[src/rtl/rr_priority_encoder.sv]
// rr_priority_encoder
//   Registered N-to-IDX_W encoder with rotating (round-robin) priority and a
//   valid/ready output handshake. A winner is captured one cycle after req is
//   sampled and held bit-stable until the consumer accepts it. On an accept
//   with req still non-zero, the next winner (searched from the updated
//   pointer) is captured in the same cycle, giving one grant per cycle.
//
//   Optional build macro: FIXED_PRIORITY_EN
//     Defined   -> no rotation; the search is highest index first (N-1..0).
//     Undefined -> round-robin starting at ptr; ptr moves to granted+1.
//
// Ports
//   clk        : clock, rising edge
//   rst        : asynchronous active-high reset
//   req        : N-bit request vector (sampled in IDLE or on an accept cycle)
//   out_ready  : consumer accepts the current grant when high with out_valid
//   out_valid  : a grant is held in the output register
//   out_idx    : binary index of the granted request
//   out_onehot : one-hot form of out_idx, zero whenever out_valid is low
//   out_multi  : more than one req bit was set when the grant was captured
module rr_priority_encoder #(
    parameter int unsigned N     = 8,
    parameter int unsigned IDX_W = 3
) (
    input  logic             clk,
    input  logic             rst,
    input  logic [N-1:0]     req,
    input  logic             out_ready,
    output logic             out_valid,
    output logic [IDX_W-1:0] out_idx,
    output logic [N-1:0]     out_onehot,
    output logic             out_multi
);

    typedef enum logic {
        S_IDLE = 1'b0,
        S_HOLD = 1'b1
    } state_t;

    state_t           r_state, w_state_nxt;
    logic [IDX_W-1:0] r_idx, w_idx_nxt;
    logic [N-1:0]     r_onehot, w_onehot_nxt;
    logic             r_multi, w_multi_nxt;

    logic             w_win_found;
    logic [IDX_W-1:0] w_win_idx;
    logic [N-1:0]     w_win_oh;
    logic             w_req_multi;

`ifdef FIXED_PRIORITY_EN
    // Legacy fixed priority: highest set index wins.
    always_comb begin
        w_win_found = 1'b0;
        w_win_idx   = '0;
        for (int unsigned i = 0; i < N; i++) begin
            if (!w_win_found && req[N-1-i]) begin
                w_win_found = 1'b1;
                w_win_idx   = IDX_W'(N-1-i);
            end
        end
    end
`else
    logic [IDX_W-1:0] r_ptr;
    logic [IDX_W-1:0] w_ptr_inc;
    logic [IDX_W-1:0] w_search_ptr;
    logic             w_accept;

    // Modulo-N add; wraps at N, not at 2**IDX_W, so non-power-of-two N works.
    function automatic logic [IDX_W-1:0] f_wrap_add(input logic [IDX_W-1:0] base,
                                                    input int unsigned       off);
        int unsigned s;
        s = 32'(base) + off;
        if (s >= N) s = s - N;
        return IDX_W'(s);
    endfunction

    assign w_accept     = (r_state == S_HOLD) && out_ready;
    assign w_ptr_inc    = (r_idx == IDX_W'(N-1)) ? '0 : r_idx + 1'b1;
    // On an accept the back-to-back search must already use the advanced ptr.
    assign w_search_ptr = w_accept ? w_ptr_inc : r_ptr;

    always_comb begin
        w_win_found = 1'b0;
        w_win_idx   = '0;
        for (int unsigned i = 0; i < N; i++) begin
            if (!w_win_found && req[f_wrap_add(w_search_ptr, i)]) begin
                w_win_found = 1'b1;
                w_win_idx   = f_wrap_add(w_search_ptr, i);
            end
        end
    end

    always_ff @(posedge clk or posedge rst) begin
        if (rst) begin
            r_ptr <= '0;
        end else if (w_accept) begin
            r_ptr <= w_ptr_inc;
        end
    end
`endif

    assign w_win_oh    = {{(N-1){1'b0}}, 1'b1} << w_win_idx;
    // Clearing the lowest set bit leaves something only if popcount > 1.
    assign w_req_multi = (req & (req - N'(1))) != '0;

    always_comb begin
        w_state_nxt  = r_state;
        w_idx_nxt    = r_idx;
        w_onehot_nxt = r_onehot;
        w_multi_nxt  = r_multi;
        unique case (r_state)
            S_IDLE: begin
                if (w_win_found) begin
                    w_state_nxt  = S_HOLD;
                    w_idx_nxt    = w_win_idx;
                    w_onehot_nxt = w_win_oh;
                    w_multi_nxt  = w_req_multi;
                end else begin
                    w_onehot_nxt = '0;
                end
            end
            S_HOLD: begin
                if (out_ready) begin
                    if (w_win_found) begin
                        w_idx_nxt    = w_win_idx;
                        w_onehot_nxt = w_win_oh;
                        w_multi_nxt  = w_req_multi;
                    end else begin
                        w_state_nxt  = S_IDLE;
                        w_onehot_nxt = '0;
                    end
                end
            end
            default: w_state_nxt = S_IDLE;
        endcase
    end

    always_ff @(posedge clk or posedge rst) begin
        if (rst) begin
            r_state  <= S_IDLE;
            r_idx    <= '0;
            r_onehot <= '0;
            r_multi  <= 1'b0;
        end else begin
            r_state  <= w_state_nxt;
            r_idx    <= w_idx_nxt;
            r_onehot <= w_onehot_nxt;
            r_multi  <= w_multi_nxt;
        end
    end

    assign out_valid  = (r_state == S_HOLD);
    assign out_idx    = r_idx;
    assign out_onehot = r_onehot;
    assign out_multi  = r_multi;

endmodule

[config.mk]
export PLATFORM = ihp-sg13g2
export DESIGN_NAME = rr_priority_encoder
export DESIGN_NICKNAME = d
export VERILOG_FILES = /design/src/rtl/rr_priority_encoder.sv
export SDC_FILE = /design/constraint.sdc
export NUM_CORES = 1
export LEC_CHECK = 0
export BUFFER_PORTS_ARGS = -buffer_cell sg13g2_buf_2
export CORE_MARGIN = 22
export CORE_UTILIZATION = 55
export CTS_CLUSTER_SIZE = 5
export DETAILED_ROUTE_END_ITERATION = 8
export PLACE_DENSITY_LB_ADDON = 0.12
export SLEW_MARGIN = 20
export SYNTH_ARGS = -nofsm -noshare
export SYNTH_HDL_FRONTEND = slang
export SYNTH_SLANG_ARGS = --single-unit
export TNS_END_PERCENT = 50
[constraint.sdc]
create_clock -name clk -period 6.4 [get_ports clk]
set_clock_uncertainty 0.1 [all_clocks]
set_input_delay 1.28 -clock clk [delete_from_list [all_inputs] [get_ports clk]]
set_output_delay 1.28 -clock clk [all_outputs]
set_load 0.02 [all_outputs]
==> results.json, run 1 <==
{
  "core_sq_mm": 0.00477,
  "fin_crit_ps": 3520,
  "r2r-start": "out_valid",
  "hold_violations": 0,
  "ys.flop_type": "dfrbpq_1",
  "critical_path.endpoint_type": "flop",
  "max_slew.worst_pin.slew_ps": 260,
  "period_share": 0.550,
  "path_depth": 13,
  "fp.dieW_um": 114,
  "clk_latency_ps": 180,
  "crit_family": "multiplexers",
  "placementRows": 18,
  "synth_common_cells": "mux2_1 (22), nand2_1 (21), o21ai_1 (18), dfrbpq_1 (16), nor2_1 (15)",
  "reg2regPathDepth": 12,
  "h-tree-depth": 2,
  "yosysSeqAreaShare": 0.288,
  "synth_top_area_share": 0.288,
  "via_per_inst": 6.59,
  "first_pass_iters": 4,
  "drv_fanout": 0,
  "fin_ws_ps": 2880,
  "crit_arrival_ps": 3480,
  "clock.fmax_ghz": 0.284,
  "outcome": "finished clean",
  "synth_largest_area_cell": "dfrbpq_1",
  "ys_types": 33,
  "synth_area_leaders": "dfrbpq_1 (29%), mux2_1 (15%), o21ai_1 (6.0%)",
  "synth_area_sq_mm": 0.00272,
  "cp.required_ps": 6360,
  "dieHeight_um": 114,
  "grt_pass1_vias": 1460,
  "finalSetupViolations": 0,
  "synth_nets": 197,
  "fin_cells": 219,
  "cpPeakStageDelay_ps": 260,
  "ios": 24,
  "worstReg2RegEnd": "out_onehot[6]",
  "syn_inst": 186,
  "vias": 1443,
  "rsz0062_at_grt": "no",
  "ctsHoldBuffers": 0,
  "synth.ff_latch_count": 16,
  "startpoint_type": "primary input",
  "wire_per_inst_um": 24.8,
  "pre_cts_ws_ps": 2710,
  "ant_nets": 0,
  "critical_path.startpoint": "out_ready",
  "crit_top_cell": "mux2_1",
  "track_usage": 0.0609,
  "yosys_warnings": 1,
  "postCtsSetupBuffers": 0,
  "dieArea_sq_mm": 0.0131,
  "max_slew_margin": 0.896,
  "place.gp.congestion": 0.515,
  "postCtsResizedCells": 0,
  "portBuffers": 23,
  "clock-sinks": 16,
  "dp_cells": 214,
  "clockBufferDepth": 2,
  "antenna_cells": 0,
  "max-cap-violations": 0,
  "avgSynthCellArea_sq_um": 14.6,
  "well_tap_count": 0,
  "drt_wl_total_um": 5440,
  "rrSetupSlack_ps": 3810,
  "maxSlewViolCount": 0,
  "first_iter_violations": 127,
  "tritoncts": "built",
  "clockRootBuffer": "buf_4",
  "antenna_found_initial": 0,
  "dpl.hpwl_um": 4490,
  "crit_buf_inv": 3,
  "drive_gt1_frac": 0.183,
  "criticalPathCategory": "primary input to flop",
  "setup_tns_ps": 0,
  "holdWs_ps": 188,
  "hold_path_class": "flop to flop",
  "grt_max_degree": 9,
  "post-route-drc-count": 0,
  "nFillCells": 251,
  "cp_max_fo": 8,
  "slowest_stage": "mux2_1",
  "synth_most_common_cell": "mux2_1",
  "final_nets": 232,
  "path_clk_slew_ps": 40,
  "path_cells": "buf_2 > nand2_2 > mux2_2 > buf_1 > mux2_1 > mux2_1 > mux2_2 > nor4_2 > a21oi_2 > mux2_1 > a22oi_1 > buf_1 > a21o_1",
  "area_delta_synth_final_pct": 10.7,
  "initial_core_util": 0.570,
  "grt_pass1_wl_um": 8850,
  "gr-total-overflow": 0,
  "cts_buffers": 5,
  "worstSetupEndpoint": "out_onehot[6]"
}
## through the flow
stage / utilization / cell area, sq um
after floorplan: - / 2720
after global routing: 0.631 / 3010
after global placement: 0.616 / 2940
after detailed placement: 0.616 / 2940
final: 0.631 / 3010
after CTS: 0.631 / 3010
## worst min-delay path by stage
stage	startpoint	end	depth (start not counted)
finish	out_onehot[4]	out_onehot[4]	2
global route	out_onehot[4]	out_onehot[4]	2
CTS	out_onehot[1]	out_onehot[1]	2
detailed placement	out_onehot[1]	out_onehot[1]	2
global placement	out_onehot[4]	out_onehot[4]	2
floorplan	out_onehot[4]	out_onehot[4]	2
## worst reg2reg max path: stages, from the launching register on
cell and delay (ps):
dfrbpq_1 220, nand2_2 130, mux2_2 230, buf_1 190, mux2_1 260, mux2_1 160, mux2_2 200, nor4_2 250
a21oi_2 120, mux2_1 130, a22oi_1 150, buf_1 190, a21o_1 140
## kinds of logic (layout without fill, tap and decap cells)
family | after synthesis | after routing | share of synthesized area
AO/OA/AOI/OAI | 45 | 45 | 0.175
flip-flops | 16 | 16 | 0.288
multiplexers | 31 | 31 | 0.240
XOR/XNOR | 4 | 4 | 0.0213
AND/OR/NAND/NOR | 67 | 67 | 0.213
buffers and inverters | 23 | 56 | 0.0634
## flip-flops by register name, indices dropped and copies added, names as in the netlist
signal / flops
out_valid: 1
out_onehot: 8
r_ptr: 3
out_multi: 1
out_idx: 3
## layout make-up
type,count,area (sq um),share of cell area
multi-input cells,147,1760,0.586
inverters,16,94.3,0.0313
clock buffers,5,72.6,0.0241
flip-flops and latches,16,784,0.260
repair buffers,35,296,0.0983
## placed cells by master, fill, tap and decap left out, types with 5 or more instances in the layout
cell type,n
buf_2,23
mux2_1,22
nand2_1,21
o21ai_1,18
dfrbpq_1,16
nor2_1,15
inv_1,14
buf_1,12
a21oi_1,10
and2_1,7
a21o_1,6
mux2_2,5
nor3_1,5
buf_4,5
## layer usage
metal   wire [um]  share of wire  track usage
Metal5         19         0.0035            0
Metal2       2880           0.53        0.155
Metal3       2400           0.44       0.0963
Metal4        144          0.026            0
Power of run 1 is left out: the tool's default activity adds up to more than one toggle a clock period on the data nets, which glitch-free logic cannot reach.
==> inputs of run 2 (changes only) <==
- ABC_AREA: unset -> 1
- clock period: 6.4 -> 3.7 ns (I/O delays scaled with it)
==> run 2 against run 1 <==
Cell count up 14%. Worst setup slack worse by 1800 ps. First-iteration DRC count down 45%. Largest cell class unchanged.
==> results.json, run 2 <==
{
  "clock-sinks": 16,
  "drive_gt1_frac": 0.176,
  "critical_path.endpoint_type": "flop",
  "synth_common_cells": "nand2_1 (60), nor2_1 (27), nand3_1 (25), inv_1 (23), dfrbpq_1 (16)",
  "area_delta_synth_final_pct": 9.96,
  "rsz0062_at_grt": "no",
  "dpl.hpwl_um": 3800,
  "avgSynthCellArea_sq_um": 11.5,
  "well_tap_count": 0,
  "outcome": "finished clean",
  "core_sq_mm": 0.00435,
  "wl_metal3_um": 2110,
  "antenna_cells": 0,
  "synth_nets": 231,
  "drt_wl_total_um": 4580,
  "fp.dieW_um": 112,
  "startpoint_type": "primary input",
  "largest_register_ffs": 8,
  "placementRows": 17,
  "drv_fanout": 0,
  "cp_max_fo": 8,
  "clock.fmax_ghz": 0.382,
  "final_cell_mix": "nand2_1 (60), buf_2 (28), nor2_1 (27)",
  "clockRootBuffer": "buf_2",
  "synth_most_common_cell": "nand2_1",
  "synth_largest_area_cell": "dfrbpq_1",
  "dieArea_sq_mm": 0.0125,
  "fin_crit_ps": 2620,
  "yosys_warnings": 1,
  "utilization": 0.640,
  "ant_nets": 0,
  "grt_pass1_vias": 1384,
  "hold_path_class": "flop to flop",
  "postCtsResizedCells": 0,
  "max_slew_margin": 0.906,
  "stdcell_area_sq_mm": 0.00278,
  "h-tree-depth": 2,
  "layout_commonest_cell": "nand2_1",
  "placed_cell_area_sq_mm": 0.00274,
  "grt_pass1_wl_um": 7600,
  "via_per_inst": 5.59,
  "max_slew.worst_pin.slew_ps": 236,
  "ys_types": 26,
  "cp.required_ps": 3660,
  "place.gp.congestion": 0.485,
  "route.metal4.wl_um": 53,
  "cts_buffers": 5,
  "antenna_found_initial": 0,
  "max-cap-violations": 0,
  "synth_area_sq_mm": 0.00253,
  "final_nets": 263,
  "vias": 1398,
  "rrSetupSlack_ps": 1450,
  "maxSlewViolCount": 0,
  "dieHeight_um": 112,
  "clk_latency_ps": 170,
  "synth.ff_latch_count": 16,
  "grt_max_degree": 9,
  "tritoncts": "built",
  "gr-total-overflow": 0,
  "synth_top_area_share": 0.310,
  "nFillCells": 247,
  "wire_per_inst_um": 18.3,
  "setup_tns_ps": 0,
  "criticalPathCategory": "primary input to flop",
  "ios": 24,
  "postCtsSetupBuffers": 0,
  "crit_arrival_ps": 2570,
  "worstHoldPathCells": 2,
  "portBuffers": 23,
  "wl_metal2_um": 2420,
  "first_pass_iters": 4,
  "track_usage": 0.0535,
  "path_clk_slew_ps": 40,
  "post-route-drc-count": 0,
  "clockBufferDepth": 2,
  "reg2regPathDepth": 17,
  "syn_inst": 220,
  "synth_area_leaders": "dfrbpq_1 (31%), nand2_1 (17%), nand3_1 (9.0%)",
  "yosysSeqAreaShare": 0.310,
  "ctsHoldBuffers": 0,
  "hold_violations": 0,
  "ys.flop_type": "dfrbpq_1",
  "finalSetupViolations": 0,
  "period_share": 0.707,
  "initial_core_util": 0.582,
  "first_iter_violations": 70
}
## run 2: critical path, stage by stage
cell	delay, ps
buf_2	70
nand2_2	100
nand2b_2	60
nand2_2	110
buf_1	160
o21ai_1	140
nand2_1	90
nand2_1	70
nor2_1	40
nor2_1	100
nand3_1	200
inv_1	110
nand2_2	60
nor3_1	130
nor2_1	80
a21oi_1	160
nand3_1	110
nand2_1	40
## run 2: final timing paths
check,end,start
min in group asynchronous,out_multi,rst
worst min-delay path,out_onehot[6],out_onehot[6]
worst max-delay path,out_onehot[3],out_ready
worst min register to register,out_onehot[6],out_onehot[6]
max in group asynchronous,out_onehot[3],rst
worst max register to register,out_onehot[3],out_idx[0]
## run 2: cell type report
class / count / area (sq um) / area share
Inverter: 23 / 125 / 0.0450
Sequential cell: 16 / 784 / 0.282
Multi-Input combinational cell: 179 / 1590 / 0.572
Timing Repair Buffer: 27 / 238 / 0.0854
Clock buffer: 5 / 45.4 / 0.0163
## run 2: cell families (layout without fill, tap and decap cells)
kind of cell	after synthesis	in the layout	synth area share
mux	1	1	0.00717
simple gates	147	147	0.489
xor+xnor	8	8	0.0459
flops	16	16	0.310
buf+inv	25	55	0.0616
compound gates	23	23	0.0867
## run 2: metrics by stage
| step | worst slack [ps] | cells | hold slack [ps] |
|---|---|---|---|
| after detailed placement | 950 | 245 | 184 |
| after CTS | 1120 | 250 | 200 |
| final | 1080 | 250 | 197 |
| after global placement | 947 | 245 | 183 |
| after floorplan | 1340 | 220 | 232 |
| after global routing | 821 | 250 | 215 |
## run 2: routing by layer
layer | GRT usage | share of wire
Metal5 | 0 | 0
Metal4 | 0 | 0.012
Metal3 | 0.0915 | 0.46
Metal2 | 0.127 | 0.53
Power of run 2 is left out for the same reason.
==> inputs of run 3 (changes only) <==
- CORE_UTILIZATION: 55 -> 52
- clock period: 3.7 -> 2.35 ns (I/O delays scaled with it)
==> run 3 against run 2 <==
Clock-buffer cell count is the same. Global-route usage grew 0.42 points. Core utilization grew 3.4 points. Non-clock buffer count grew 39. Final area grew 15%. Sequential cell count is the same. Via count grew 12%. Routed wire length grew 15%. Die area grew 3.5%. Critical path depth is the same. Sequential share of layout area shrank 3.6 points.
==> results.json, run 3 (same netlist as run 2, synthesis figures left out) <==
{
  "outcome": "finished clean",
  "clockBufferDepth": 2,
  "clock.fmax_ghz": 0.443,
  "place.gp.congestion": 0.494,
  "antenna_found_initial": 0,
  "hold_path_class": "flop to flop",
  "cts_buffers": 5,
  "clk_latency_ps": 180,
  "drt_wl_total_um": 5260,
  "area_delta_synth_final_pct": 26.2,
  "period_share": 0.960,
  "track_usage": 0.0578,
  "max_slew_margin": 0.892,
  "dpl.hpwl_um": 4290,
  "h-tree-depth": 2,
  "post-route-drc-count": 0,
  "clockRootBuffer": "buf_4",
  "maxSlewViolCount": 0,
  "dieArea_sq_mm": 0.0129,
  "ant_nets": 0,
  "first_iter_violations": 54,
  "setup_tns_ps": 0,
  "stdcell_area_sq_mm": 0.00319,
  "final_cell_mix": "nand2_1 (58), buf_1 (40), nand3_1 (25), nor2_1 (25), buf_2 (24)",
  "wire_per_inst_um": 18.2,
  "finalSetupViolations": 0,
  "drv_fanout": 0,
  "well_tap_count": 0,
  "drive_gt1_frac": 0.197,
  "vias": 1570,
  "grt_pass1_wl_um": 8500,
  "cp_max_fo": 6,
  "rrSetupSlack_ps": 170,
  "hold_violations": 0,
  "final_nets": 302,
  "fin_crit_ps": 2260,
  "cp.required_ps": 2310,
  "antenna_cells": 0,
  "layout_commonest_cell": "nand2_1",
  "portBuffers": 23,
  "max_slew.worst_pin.slew_ps": 270,
  "via_per_inst": 5.43,
  "grt_max_degree": 9,
  "tritoncts": "built",
  "fp.dieW_um": 114,
  "core_sq_mm": 0.00474,
  "clock-sinks": 16,
  "crit_arrival_ps": 2220,
  "criticalPathCategory": "primary input to flop",
  "ios": 24,
  "ctsHoldBuffers": 0,
  "first_pass_iters": 4,
  "grt_pass1_vias": 1570,
  "utilization": 0.674,
  "placed_cell_area_sq_mm": 0.00301,
  "path_clk_slew_ps": 40,
  "max-cap-violations": 0,
  "critical_path.endpoint_type": "flop",
  "largest_register_ffs": 8,
  "rsz0062_at_grt": "yes",
  "initial_core_util": 0.534,
  "gr-total-overflow": 0,
  "startpoint_type": "primary input",
  "dieHeight_um": 114,
  "placementRows": 18
}
run 3: what timing repair did:
action | 4_1_cts | 5_1_grt
endpoints found under the setup margin | 0 | 12
setup buffers | 0 | 4
resized for setup | 0 | 12
run 3: final timing paths:
kind | end | from | depth (start not counted)
setup reg to reg | out_onehot[4] | out_idx[0] | 17
hold reg to reg | out_onehot[3] | out_onehot[3] | 2
min in group asynchronous | r_ptr[1] | rst | 2
hold / removal | out_onehot[3] | out_onehot[3] | 2
setup / recovery | out_onehot[4] | out_ready | 18
max in group asynchronous | out_onehot[2] | rst | 3
run 3: critical path: stages:
cell and delay (ps):
buf_16 50, nand2_2 80, nand2b_2 60, nand2_2 100, buf_1 90, buf_1 70, nand2_1 30, nand2_1 80
nand3_1 80, nand3_1 110, nand2_2 60, nand3_1 210, nor3_2 170, nand3_1 140, nor2b_2 130, nand2b_2 150
nand3_1 70, nand2_1 60
run 3: cell type report:
type                    instances  area [sq um]
flip-flops and latches         16           784
inverters                      23           127
multi-input cells             179          1630
fillers                       263          1540
repair buffers                 66           577
clock buffers                   5          72.6
run 3: per-layer routing:
layer	vias up	global-route usage	wire, um
Metal1	857	-	-
Metal2	696	0.145	2890
Metal3	17	0.0932	2340
Metal4	0	0	33
Metal5	-	0	0
run 3: per-stage QoR:
stage	setup WS, ps	hold WS, ps	instances
3_5_place_dp	-57.1	184	280
4_1_cts	119	199	285
3_3_place_gp	-24.9	182	280
2_1_floorplan	263	232	220
6_report	93.6	195	289
5_1_grt	-79.8	217	289
Power of run 3 is left out for the same reason.
